File: src/rtl/action_capture_pkg.sv
// Shared game constants: action codes, widths and the pending-slot state type.
// The action-side converter and the board logic use the same definitions.
package action_capture_pkg;

  localparam int ACT_W = 3;
  localparam int BTN_N = 6;

  localparam logic [ACT_W-1:0] ACT_NONE = 3'd0;
  localparam logic [ACT_W-1:0] ACT_1    = 3'd1;
  localparam logic [ACT_W-1:0] ACT_2    = 3'd2;
  localparam logic [ACT_W-1:0] ACT_3    = 3'd3;
  localparam logic [ACT_W-1:0] ACT_4    = 3'd4;
  localparam logic [ACT_W-1:0] ACT_5    = 3'd5;
  localparam logic [ACT_W-1:0] ACT_6    = 3'd6;

  typedef enum logic {
    ST_EMPTY = 1'b0,
    ST_FULL  = 1'b1
  } pend_state_t;

  // Lowest set bit wins; code is bit index + 1, ACT_NONE when no bit is set.
  function automatic logic [ACT_W-1:0] encode_lowest(input logic [BTN_N-1:0] ev);
    logic [ACT_W-1:0] code;
    code = ACT_NONE;
    for (int i = BTN_N - 1; i >= 0; i--) begin
      if (ev[i]) code = ACT_W'(i + 1);
    end
    return code;
  endfunction

  function automatic logic multi_hot(input logic [BTN_N-1:0] ev);
    return (ev & (ev - 1'b1)) != '0;
  endfunction

endpackage

File: src/rtl/action_capture_btn_debounce.sv
// One button: two-flop synchroniser, debounce counter and debounced rising-edge strobe.
// The press strobe fires in the same cycle the debounced level is about to flip high.
module btn_debounce #(
  parameter int DEB_CYCLES = 16,
  parameter int CNT_W      = 5
) (
  input  logic clk,
  input  logic rst,
  input  logic btn,
  output logic press
);

  localparam logic [CNT_W-1:0] CNT_MAX = CNT_W'(DEB_CYCLES - 1);

  logic [1:0]       sync_reg;
  logic             deb_reg;
  logic [CNT_W-1:0] cnt_reg;
  logic             differ;
  logic             expire;

  assign differ = sync_reg[1] != deb_reg;
  assign expire = differ && (cnt_reg == CNT_MAX);

  always_ff @(posedge clk) begin
    if (rst) begin
      sync_reg <= '0;
      deb_reg  <= 1'b0;
      cnt_reg  <= '0;
    end else begin
      sync_reg <= {sync_reg[0], btn};
      if (!differ) begin
        cnt_reg <= '0;
      end else if (expire) begin
        // Counter clears on the flip, so it never passes CNT_MAX.
        deb_reg <= ~deb_reg;
        cnt_reg <= '0;
      end else begin
        cnt_reg <= cnt_reg + 1'b1;
      end
    end
  end

  assign press = expire && !deb_reg;

endmodule

File: src/rtl/action_capture.sv
// Per-player action producer: debounces six buttons, keeps one pending action
// and publishes it as a stable code for the game step following each tick.
module action_capture
  import action_capture_pkg::*;
#(
  parameter int DEB_CYCLES = 16,
  parameter int CNT_W      = 5
) (
  input  logic             clk,
  input  logic             rst,
  input  logic             tick,
  input  logic [BTN_N-1:0] btn,
  output logic [ACT_W-1:0] act,
  output logic             pend,
  output logic             drop
);

  logic [BTN_N-1:0] press_ev;

  generate
    for (genvar gi = 0; gi < BTN_N; gi++) begin : g_btn
      btn_debounce #(
        .DEB_CYCLES(DEB_CYCLES),
        .CNT_W     (CNT_W)
      ) u_deb (
        .clk  (clk),
        .rst  (rst),
        .btn  (btn[gi]),
        .press(press_ev[gi])
      );
    end
  endgenerate

  pend_state_t      state_reg, state_next;
  logic [ACT_W-1:0] code_reg, code_next;
  logic [ACT_W-1:0] act_reg, act_next;
  logic             drop_reg, drop_next;
  logic             any_press;
  logic [ACT_W-1:0] press_code;

  assign any_press  = |press_ev;
  assign press_code = encode_lowest(press_ev);

  always_ff @(posedge clk) begin
    if (rst) begin
      state_reg <= ST_EMPTY;
      code_reg  <= ACT_NONE;
      act_reg   <= ACT_NONE;
      drop_reg  <= 1'b0;
    end else begin
      state_reg <= state_next;
      code_reg  <= code_next;
      act_reg   <= act_next;
      drop_reg  <= drop_next;
    end
  end

  always_comb begin
    state_next = state_reg;
    code_next  = code_reg;
    act_next   = act_reg;
    // Losers of a same-cycle priority resolution are always discarded.
    drop_next  = multi_hot(press_ev);

    if (tick) begin
      act_next = (state_reg == ST_FULL) ? code_reg : ACT_NONE;
      if (any_press) begin
        state_next = ST_FULL;
        code_next  = press_code;
      end else begin
        state_next = ST_EMPTY;
        code_next  = ACT_NONE;
      end
    end else if (any_press) begin
      if (state_reg == ST_EMPTY) begin
        state_next = ST_FULL;
        code_next  = press_code;
      end else begin
        // First press wins while an action is waiting.
        drop_next = 1'b1;
      end
    end
  end

  assign act  = act_reg;
  assign pend = (state_reg == ST_FULL);
  assign drop = drop_reg;

endmodule
File: config.mk
export PLATFORM = ihp-sg13g2
export DESIGN_NAME = action_capture
export DESIGN_NICKNAME = d
export VERILOG_FILES = /design/src/rtl/action_capture_pkg.sv /design/src/rtl/action_capture_btn_debounce.sv /design/src/rtl/action_capture.sv
export SDC_FILE = /design/constraint.sdc
export NUM_CORES = 1
export LEC_CHECK = 0
export BUFFER_PORTS_ARGS = -buffer_cell sg13g2_buf_4
export CORE_ASPECT_RATIO = 0.75
export CORE_UTILIZATION = 30
export CTS_CLUSTER_SIZE = 8
export DETAILED_ROUTE_END_ITERATION = 12
export HOLD_SLACK_MARGIN = 0.02
export PLACE_DENSITY_LB_ADDON = 0.25
export SLEW_MARGIN = 10
export SYNTH_ARGS = -nofsm -noshare
export SYNTH_HDL_FRONTEND = slang
export SYNTH_HIERARCHICAL = 1
export SYNTH_SLANG_ARGS = --single-unit
File: constraint.sdc
create_clock -name clk -period 2.6 [get_ports clk]
set_input_delay 0.52 -clock clk [delete_from_list [all_inputs] [get_ports clk]]
set_output_delay 0.52 -clock clk [all_outputs]
set_load 0.005 [all_outputs]
-- Word-level counts from Yosys, hierarchy flattened
Index checks and enable logic that the tools add are counted.
- register bits after elaboration: 56
- input bits: 9
- logic and storage cells: 106
- add/subtract/negate cells: 7
- equality and inequality tests: 13
- mux-type cells: 17
- bitwise operators: 13
- reduce and logical (&&, ||, !) cells: 34
- operator list (cell ; count):
    3-bit two-way mux ; 11
    5-bit by 1-bit adder with 5-bit output (second input constant) ; 6
    5-bit by 4-bit == test with 1-bit output (second input constant) ; 6
    3-bit OR reduction ; 6
    2-bit AND reduction ; 7
    1-bit logical AND ; 12
    1-bit NOT ; 12
    6-bit AND ; 1
    1-bit logical NOT ; 6
    1-bit two-way mux ; 6
    1-bit inequality test ; 6
    6-bit nonzero test ; 1
    6-bit OR reduction ; 1
    6-bit by 1-bit subtractor with 6-bit output (second input constant) ; 1
    2-bit inequality test (second input constant) ; 1
    2-bit nonzero test ; 1

-- Logic depth before layout (Yosys ltp)
Gate-level depths: netlist of the first run.
- word-level depth: 12
- depth in mapped cells: 6
- depth with buffers taken out: 6

-- Hierarchy
Netlist of the first run, hierarchy kept.
- by module, submodules not included (module ; times used ; cells each ; area an instance (sq um) ; seq. area each (sq um)):
    btn_debounce ; 6 ; 31 ; 616.9 ; 391.9
    action_capture ; 1 ; 51 ; 803.8 ; 391.9

-- Worst setup path before layout of the first run
Ideal clock, no wire load.
- kind: reg2reg
- from: register g_btn[1].u_deb.cnt_reg[1]
- to: register code_reg[1]
- setup time: 0.122 ns
- data arrival time: 1.225 ns
- required time: 2.478 ns
- slack: 1.253 ns
- stages on the path, launching flop included: 7
- path buffers: 0
- clock period less this slack: 1.347 ns
- path through: dfrbpq_1 -> nand4_1 -> nor4_1 -> nor3_2 -> and2_1 -> o21ai_1 -> mux2_1
- cells in the longest elaborated chain, start to end: 8
- elaborated cells between the ends (all ways): 12
- classes of those cells: 1 x eq/ne; 6 x mux; 5 x reduce/logical
- RTL lines (element ; RTL line ; source):
    start: declaration ; action_capture_btn_debounce.sv:17 ; logic [CNT_W-1:0] cnt_reg;
    start signal: assignment ; action_capture_btn_debounce.sv:38 ; cnt_reg <= cnt_reg + 1'b1;
    5-bit by 4-bit == test with 1-bit output (*) ; action_capture_btn_debounce.sv:22 ; assign expire = differ && (cnt_reg == CNT_MAX);
    1-bit logical AND (*) ; action_capture_btn_debounce.sv:22 ;
    1-bit logical AND (*) ; action_capture_btn_debounce.sv:43 ; assign press = expire && !deb_reg;
    via press_ev[1] ; action_capture.sv:18 ; logic [BTN_N-1:0] press_ev;
    3-bit two-way mux (2 in a row) ; action_capture_pkg.sv:26 ; if (ev[i]) code = ACT_W'(i + 1);
    3-bit two-way mux ; action_capture.sv:75 ; if (state_reg == ST_EMPTY) begin
    3-bit two-way mux ; action_capture.sv:74 ; end else if (any_press) begin
    3-bit two-way mux ; action_capture.sv:65 ; if (tick) begin
    end signal: assignment ; action_capture.sv:52 ; code_reg <= code_next;
    end: declaration ; action_capture.sv:35 ; logic [ACT_W-1:0] code_reg, code_next;
The timed path passes the listed nets; every way through them passes the cells marked *. The select of a mux whose other input is x is not followed.
A chain may end at the register's enable or synchronous reset.

-- Worst setup path after layout of the first run
- from: register g_btn[1].u_deb.cnt_reg[0]
- to: register code_reg[0]
Same word-level chain as after synthesis.

==> metrics.txt, run 1 <==
Metal4 wire length 0 um; DR WL/cell 16.5 um; final hold viol count 0; post-cts repair resize count 0; Seq. cell area 2740 um^2; crit end category register; sequential share of the synthesized area 60.9%; synth warn 9; clock skew 2.58 ps; Synth top cells by count dfrbpq_1, nor2_1, nor2b_1; Total GRT Usage 3.11%; worst min-delay path category reg -> reg; Die W 177 um; 1st-iter DRT viols 40; # port buffers 13; Post-DRT Antenna Nets 0; DRC viols 0; die footprint 24900 um^2; setup_tns 0 ps; Clock Path Buffers 2; WP buf/inv 0; min Tclk post-route 1540 ps; Setup Viol. Count Final 0; TritonCTS Buffers 9; Top delay family on crit path simple AND/OR/NAND/NOR gates; #FFs+latches synth 56; share of the synthesized area in the top cell type 60.9%; max-fanout violation count 0; nets 324; synthesis-to-layout area growth 17.6%; via count 1545; Hold-fix buffers, CTS 0; area of the multi-input gates 1640 um^2; Routability Congestion 0.460; core area 14400 um^2; Mapped Area 4510 um^2; worst-margin pin slew 441 ps; Synth Instances 237; Max-Cap Viols 0; tap cells 0; # IOs 14; Post-CTS Setup Bufs 0; worst-path cell chain nand4_1 > nor4_1 > nor3_2 > and2_1 > o21ai_1 > mux2_1; Starting Density 31.3%; detailed placement HPWL 3870 um; largest net degree at the start of global routing 9; CTS tree built; initial antenna violation count 0; startpoint class of the critical path register; Post-synth top flop dfrbpq_1; RSZ-0062 raised after global routing no; DR vias/cell 4.94; status complete, no violations; row count 27; Pleak 0.588 uW; WP data arrival 1600 ps; htree depth 3; first-pass GRT wire length 8650 um; CTS sink count 56; Final Max Slew Viols 0; Yosys top cell by area dfrbpq_1; Metal2 WL 2560 um; WL final 5180 um; fin crit share 59.3%; pwr/cell area 315 nW/um^2; grt ovf 0; max incr delay on CP 400 ps; max FFs per register 30; critical path class reg -> reg; Max FO, Critical Path 5; vias in the first global route 1615; Skew-Pair Late Insertion Delay 170 ps; syn avg cell area 19.0 um^2; clock slew at reported path FFs 30 ps; Detail Route Metal3 WL 2610 um; synth unique cells 23; Slowest-stage cell, CP nor4_1; Fill cells 920; top post-synthesis cells by area dfrbpq_1, nor2_1, xor2_1; number of diodes 0; relative max-transition margin 82.4%; Root Driver buf_8; CP required 2660 ps; Hold WS 259 ps; Die Y 141 um; drt pass-1 iters 3; share of layout cells above drive strength 1 10.5%; fmax 649 MHz; most numerous cell in the Yosys netlist dfrbpq_1; VDD IR max 2.44 mV
==> worst paths after layout <==
check                                to  slack, ps                  startpoint  cells after the start
max reg2reg                 code_reg[0]       1060   g_btn[1].u_deb/cnt_reg[0]                      6
min reg2reg  g_btn[3].u_deb/sync_reg[1]        260  g_btn[3].u_deb/sync_reg[0]                      1
max                         code_reg[0]       1060   g_btn[1].u_deb/cnt_reg[0]                      6
min          g_btn[3].u_deb/sync_reg[1]        260  g_btn[3].u_deb/sync_reg[0]                      1
==> per-layer routing <==
metal	part of all wire (%)	GRT usage, %	vias to the layer above
Metal1	-	-	918
Metal2	50	6.65	627
Metal3	50	5.85	0
Metal4	0	0	0
Metal5	0	0	-
==> cell type report <==
type / instances / area share, %
clock buffer: 9 / 4.01
multi-input combinational: 162 / 31.0
inverter: 11 / 1.13
timing repair buffer: 19 / 4.42
sequential: 56 / 51.8
tie: 56 / 7.67
==> power by group <==
part	switching [uW]	internal, uW	total, uW
Clock	196	255	451
Combinational	21.3	16.4	37.8
Sequential	3.78	1180	1180
==> cell families (layout without fill, tap and decap cells) <==
kind of cell | count (synthesis) | after routing | synth area share, %
AO/OA/AOI/OAI | 14 | 14 | 3.06
other | 7 | 56 | 1.13
multiplexers | 8 | 8 | 3.22
buffers and inverters | 12 | 39 | 1.49
flip-flops | 56 | 56 | 60.9
XOR/XNOR | 24 | 24 | 7.73
AND/OR/NAND/NOR | 116 | 116 | 22.5
==> per-stage QoR <==
stage	util [%]	area [um^2]	worst slack (ps)	total power (uW)	instances
floorplan	-	4860	1250	1210	286
global placement	35.3	5090	1060	1230	304
detailed placement	35.3	5090	1040	1230	304
CTS	36.8	5300	1030	1690	313
global route	36.8	5300	888	1720	313
finish	36.8	5300	1060	1670	313
==> layout by cell type, fill, tap and decap left out <==
master     n
nor4_1     6
and3_1     1
tiehi     56
mux2_1     8
nor2_2     6
xor2_1    18
o21ai_1    5
nand3_1   10
buf_8      9
inv_1     11
nor2b_1   22
xnor2_1    6
nand4_1    6
buf_1      5
nor2_1    37
nor3_2     2
a221oi_1   2
buf_2      1
nand2_1   15
dfrbpq_1  56
buf_4     13
and2_1     1
nand2b_1   7
nor3_1     1
or2_2      2
a21oi_1    7
No activity file was read; power rests on OpenSTA's default activity.
==> run 2: changes to the inputs <==
==> constraint.sdc (replaced) <==
create_clock -name clk -period 1.3 [get_ports clk]
set_input_delay 0.26 -clock clk [delete_from_list [all_inputs] [get_ports clk]]
set_output_delay 0.26 -clock clk [all_outputs]
set_load 0.005 [all_outputs]
==> run 2 against run 1 <==
  * Wire length is 9.0% higher
  * Critical path depth is the same
  * Flip-flop and latch count unchanged
  * Critical path type unchanged
  * Setup slack worse by 990 ps
  * Register-to-register slack worse by 990 ps
  * Final area up 4.8%
  * Power grew 100%
  * Via count rose by 6.1%
  * Cell count grew 7.3%
  * Worst hold slack lost 24 ps
  * Die area did not move
  * Count of clock-buffer cells in the layout unchanged
==> metrics.txt, run 2 (synthesis results as in run 1) <==
status complete, no violations; # IOs 14; worst min-delay path category in -> reg; area of the multi-input gates 1720 um^2; fmax 811 MHz; via count 1640; commonest non-fill, non-tap cell in the layout tiehi; worst-margin pin slew 190 ps; CP required 1360 ps; final hold viol count 0; grt ovf 0; number of diodes 0; Design Power 3340 uW; RSZ-0062 raised after global routing yes; drt pass-1 iters 3; fin crit share 94.8%; CTS tree built; initial antenna violation count 0; tap cells 0; die footprint 24900 um^2; min Tclk post-route 1230 ps; max FFs per register 30; clock slew at reported path FFs 30 ps; Placed Area 5260 um^2; Post-DRT Antenna Nets 0; critical path class reg -> reg; Design Area, Final 5560 um^2; 1st-iter DRT viols 89; pwr/cell area 602 nW/um^2; max-fanout violation count 0; Routability Congestion 0.459; Fill cells 910; share of layout cells above drive strength 1 14.9%; TritonCTS Buffers 9; # port buffers 13; Die W 177 um; WL final 5640 um; Die Y 141 um; detailed placement HPWL 4300 um; DR vias/cell 4.88; clock skew 1.68 ps; Root Driver buf_8; relative max-transition margin 92.4%; crit end category register; core area 14400 um^2; Final Non-Filler Cells 336; Final Util 38.6%; Setup Viol. Count Final 0; Cells after DPL 322; Seq. cell area 2760 um^2; WP data arrival 1290 ps; row count 27; Skew-Pair Late Insertion Delay 170 ps; DR WL/cell 16.8 um; Hold-fix buffers, CTS 0; VDD IR max 3.78 mV; Clock Path Buffers 2; Starting Density 31.3%; most frequent cells in the layout tiehi, dfrbpq_1, nor2_1; largest net degree at the start of global routing 9; vias in the first global route 1795; htree depth 3; synthesis-to-layout area growth 23.3%; Max FO, Critical Path 4; Total GRT Usage 3.37%; CTS sink count 56; Max-Cap Viols 0; first-pass GRT wire length 9570 um; DRC viols 0; Final Max Slew Viols 0; startpoint class of the critical path register; Pleak 0.572 uW; nets 347
==> run 2: changes by cell type in the layout (fill, tap and decap cells not counted), sizes merged <==
cell / previous run / this run
buf: 28 / 51
==> run 2: critical path, cell delays in order (launching register included) <==
cell and delay (ps):
dfrbpq_1 200, nand4_1 190, nor4_2 180, nor3_2 100, and2_2 110, o21ai_1 140
mux2_1 200
==> run 2: stage by stage <==
stage | setup WS (ps) | TNS, ps | hold slack (ps)
2_1_floorplan | 6.01 | 0 | 243
3_5_place_dp | 41.5 | 0 | 250
6_report | 67.0 | 0 | 235
4_1_cts | 28.3 | 0 | 221
5_1_grt | -48.5 | -104 | 216
3_3_place_gp | 70.1 | 0 | 247
==> run 2: per-layer routing <==
metal,up-vias,routed length (um),track usage [%]
Metal1,964,-,-
Metal2,676,2820,7.00
Metal3,0,2820,6.46
Metal4,0,0,0
Metal5,-,0,0
==> run 2: area by class of cell <==
| class | count | area share, % |
|---|---|---|
| Tie cell | 56 | 7.32 |
| Sequential cell | 56 | 49.6 |
| Timing Repair Buffer | 42 | 7.28 |
| Inverter | 11 | 1.08 |
| Clock buffer | 9 | 3.82 |
| Multi-Input combinational cell | 162 | 30.9 |
==> run 2: worst paths after layout <==
| check | startpoint | end | slack (ps) | depth (start not counted) |
|---|---|---|---|---|
| setup / recovery | g_btn[1].u_deb/cnt_reg[3] | code_reg[0] | 70 | 6 |
| hold / removal | btn[2] | g_btn[2].u_deb/sync_reg[0] | 230 | 2 |
| setup reg to reg | g_btn[1].u_deb/cnt_reg[3] | code_reg[0] | 70 | 6 |
| hold reg to reg | g_btn[2].u_deb/sync_reg[0] | g_btn[2].u_deb/sync_reg[1] | 260 | 1 |
==> run 2: power breakdown <==
part	internal, uW	switching (uW)
registers	2360	6.20
clock network	510	391
logic	34.5	46.1
==> run 2: timing repair <==
item                       4_1_cts  5_1_grt
setup endpoints to repair        0        3
setup buffers                    0        5
resized for setup                0       13
==> run 3: changes to the inputs <==
--- a/config.mk
+++ b/config.mk
@@ -7,11 +7,14 @@
 export LEC_CHECK = 0
 export BUFFER_PORTS_ARGS = -buffer_cell sg13g2_buf_4
 export CORE_ASPECT_RATIO = 0.75
+export CORE_MARGIN = 20
 export CORE_UTILIZATION = 30
 export CTS_CLUSTER_SIZE = 8
 export DETAILED_ROUTE_END_ITERATION = 12
 export HOLD_SLACK_MARGIN = 0.02
 export PLACE_DENSITY_LB_ADDON = 0.25
+export RECOVER_POWER = 100
+export REMOVE_ABC_BUFFERS = 1
 export SLEW_MARGIN = 10
 export SYNTH_ARGS = -nofsm -noshare
 export SYNTH_HDL_FRONTEND = slang
==> run 3 against run 2 <==
  * Worst hold slack worse by 2.4 ps
  * Utilization grew 0.25 points
  * Die area is 6.5% higher
  * Final area grew 0.65%
  * Sequential power about the same
  * Via count increased by 1.4%
  * Wire length up 2.2%
  * Critical endpoint unchanged
  * Highest routed layer is now Metal4
==> metrics.txt, run 3 (synthesis results as in run 1) <==
status complete, no violations; Setup Viol. Count Final 0; clock slew at reported path FFs 30 ps; via count 1663; 1st-iter DRT viols 36; Die W 182 um; Die Y 146 um; critical path class reg -> reg; htree depth 3; Pleak 0.574 uW; grt ovf 0; Max FO, Critical Path 4; Skew-Pair Late Insertion Delay 180 ps; worst-path cell chain nand4_1 > nor4_2 > buf_1 > nor3_2 > and2_1 > o21ai_1 > mux2_1; vias in the first global route 1766; largest net degree at the start of global routing 9; max FFs per register 30; worst-margin pin slew 210 ps; synthesis-to-layout area growth 24.1%; row count 27; startpoint class of the critical path register; r2r setup slk 40 ps; core area 14400 um^2; detailed placement HPWL 4180 um; Seq. cell area 2750 um^2; fin crit share 96.8%; DR WL/cell 16.8 um; min Tclk post-route 1260 ps; CP required 1360 ps; Clock Path Buffers 2; # IOs 14; Routability Congestion 0.473; Cells after DPL 327; tap cells 0; Slowest-stage cell, CP dfrbpq_1; Worst R2R Start g_btn[5].u_deb/cnt_reg[1]; Clk network pwr share 26.9%; DRC viols 0; Power Internal 2900 uW; WL final 5770 um; Max-Cap Viols 0; Switching Share 13.2%; Final Non-Filler Cells 344; max-fanout violation count 0; setup_tns 0 ps; Starting Density 31.3%; crit end category register; terminus of the critical flop-to-flop path code_reg[0]; TritonCTS Buffers 9; worst min-delay path category in -> reg; CTS sink count 56; VDD IR max 6.07 mV; nets 355; fmax 795 MHz; pwr/cell area 597 nW/um^2; most frequent cells in the layout tiehi, dfrbpq_1, nor2_1; Hold-fix buffers, CTS 0; initial antenna violation count 0; commonest non-fill, non-tap cell in the layout tiehi; number of diodes 0; final hold viol count 0; Post-DRT Antenna Nets 0; Comb power frac 2.4%; clock skew 2.02 ps; Psw 439 uW; DR vias/cell 4.83; Total GRT Usage 3.19%; Final Util 38.8%; Fill cells 901; Reg power frac 70.7%; drt pass-1 iters 4; CTS tree built; max incr delay on CP 210 ps; origin of the worst setup path g_btn[5].u_deb/cnt_reg[1]; relative max-transition margin 91.6%; # port buffers 13; first-pass GRT wire length 9580 um; die footprint 26500 um^2; Final Max Slew Viols 0; CP endpoint code_reg[0]; Worst R2R Path Depth 7; area of the multi-input gates 1710 um^2; share of layout cells above drive strength 1 11.3%; RSZ-0062 raised after global routing yes; Root Driver buf_8; WP data arrival 1320 ps
-- run 3: changes by cell type in the layout (fill, tap and decap cells not counted), sizes merged --
| cell | before | now |
|---|---|---|
| buf | 51 | 55 |
| dlygate4sd2 | 0 | 4 |
-- run 3: how the worst min path moves through the flow --
stage,slack (ps),endpoint,start,cells after the start
final,230,g_btn[3].u_deb/sync_reg[0],btn[3],2
after global routing,210,g_btn[3].u_deb/sync_reg[0],btn[3],2
after CTS,210,g_btn[3].u_deb/sync_reg[0],btn[3],2
after detailed placement,250,g_btn[3].u_deb/sync_reg[1],g_btn[3].u_deb/sync_reg[0],1
after global placement,250,g_btn[2].u_deb/sync_reg[1],g_btn[2].u_deb/sync_reg[0],1
after floorplan,240,g_btn[0].u_deb/sync_reg[1],g_btn[0].u_deb/sync_reg[0],1
-- run 3: layer usage --
layer	wire (um)	part of all wire, %	track usage (%)
Metal3	2680	47	6.04
Metal4	45	0.78	0
Metal5	0	0	0
Metal2	3040	53	6.76
-- run 3: layout make-up --
| cell class | instances | area share [%] |
|---|---|---|
| sequential | 56 | 49.2 |
| tie | 56 | 7.27 |
| multi-input combinational | 162 | 30.6 |
| timing repair buffer | 50 | 8.14 |
| inverter | 11 | 1.07 |
| clock buffer | 9 | 3.80 |
-- run 3: critical path, delay by kind of cell, from the launching register on --
family,cells,cell delay (ps)
flip-flops,1,210
AND/OR/NAND/NOR,4,460
buffers and inverters,1,140
AO/OA/AOI/OAI,1,140
multiplexers,1,190
-- run 3: power groups by stage --
| stage | Clock (uW) | Sequential, uW | Combinational [uW] |
|---|---|---|---|
| after floorplan | 0 | 2380 | 43.1 |
| after global placement | 0 | 2380 | 77.6 |
| after detailed placement | 0 | 2380 | 78.4 |
| after CTS | 935 | 2360 | 78.8 |
| after global routing | 992 | 2360 | 92.7 |
| final | 897 | 2360 | 79.9 |
-- run 3: repair_timing --
action                     CTS  global route
setup buffers                0             8
gates cloned                 0             0
pin swaps                    0             6
setup endpoints to repair    1             3
gates resized for setup      1             8
-- run 3: stage by stage --
| stage | setup WS [ps] | instance area (um^2) | total power [uW] | hold slack (ps) |
|---|---|---|---|---|
| 2_1_floorplan | -46.7 | 4850 | 2430 | 243 |
| 3_3_place_gp | 12.0 | 5260 | 2460 | 249 |
| 3_5_place_dp | 4.54 | 5260 | 2460 | 248 |
| 4_1_cts | 4.83 | 5480 | 3370 | 215 |
| 5_1_grt | -70.6 | 5590 | 3440 | 214 |
| 6_report | 41.4 | 5590 | 3340 | 232 |
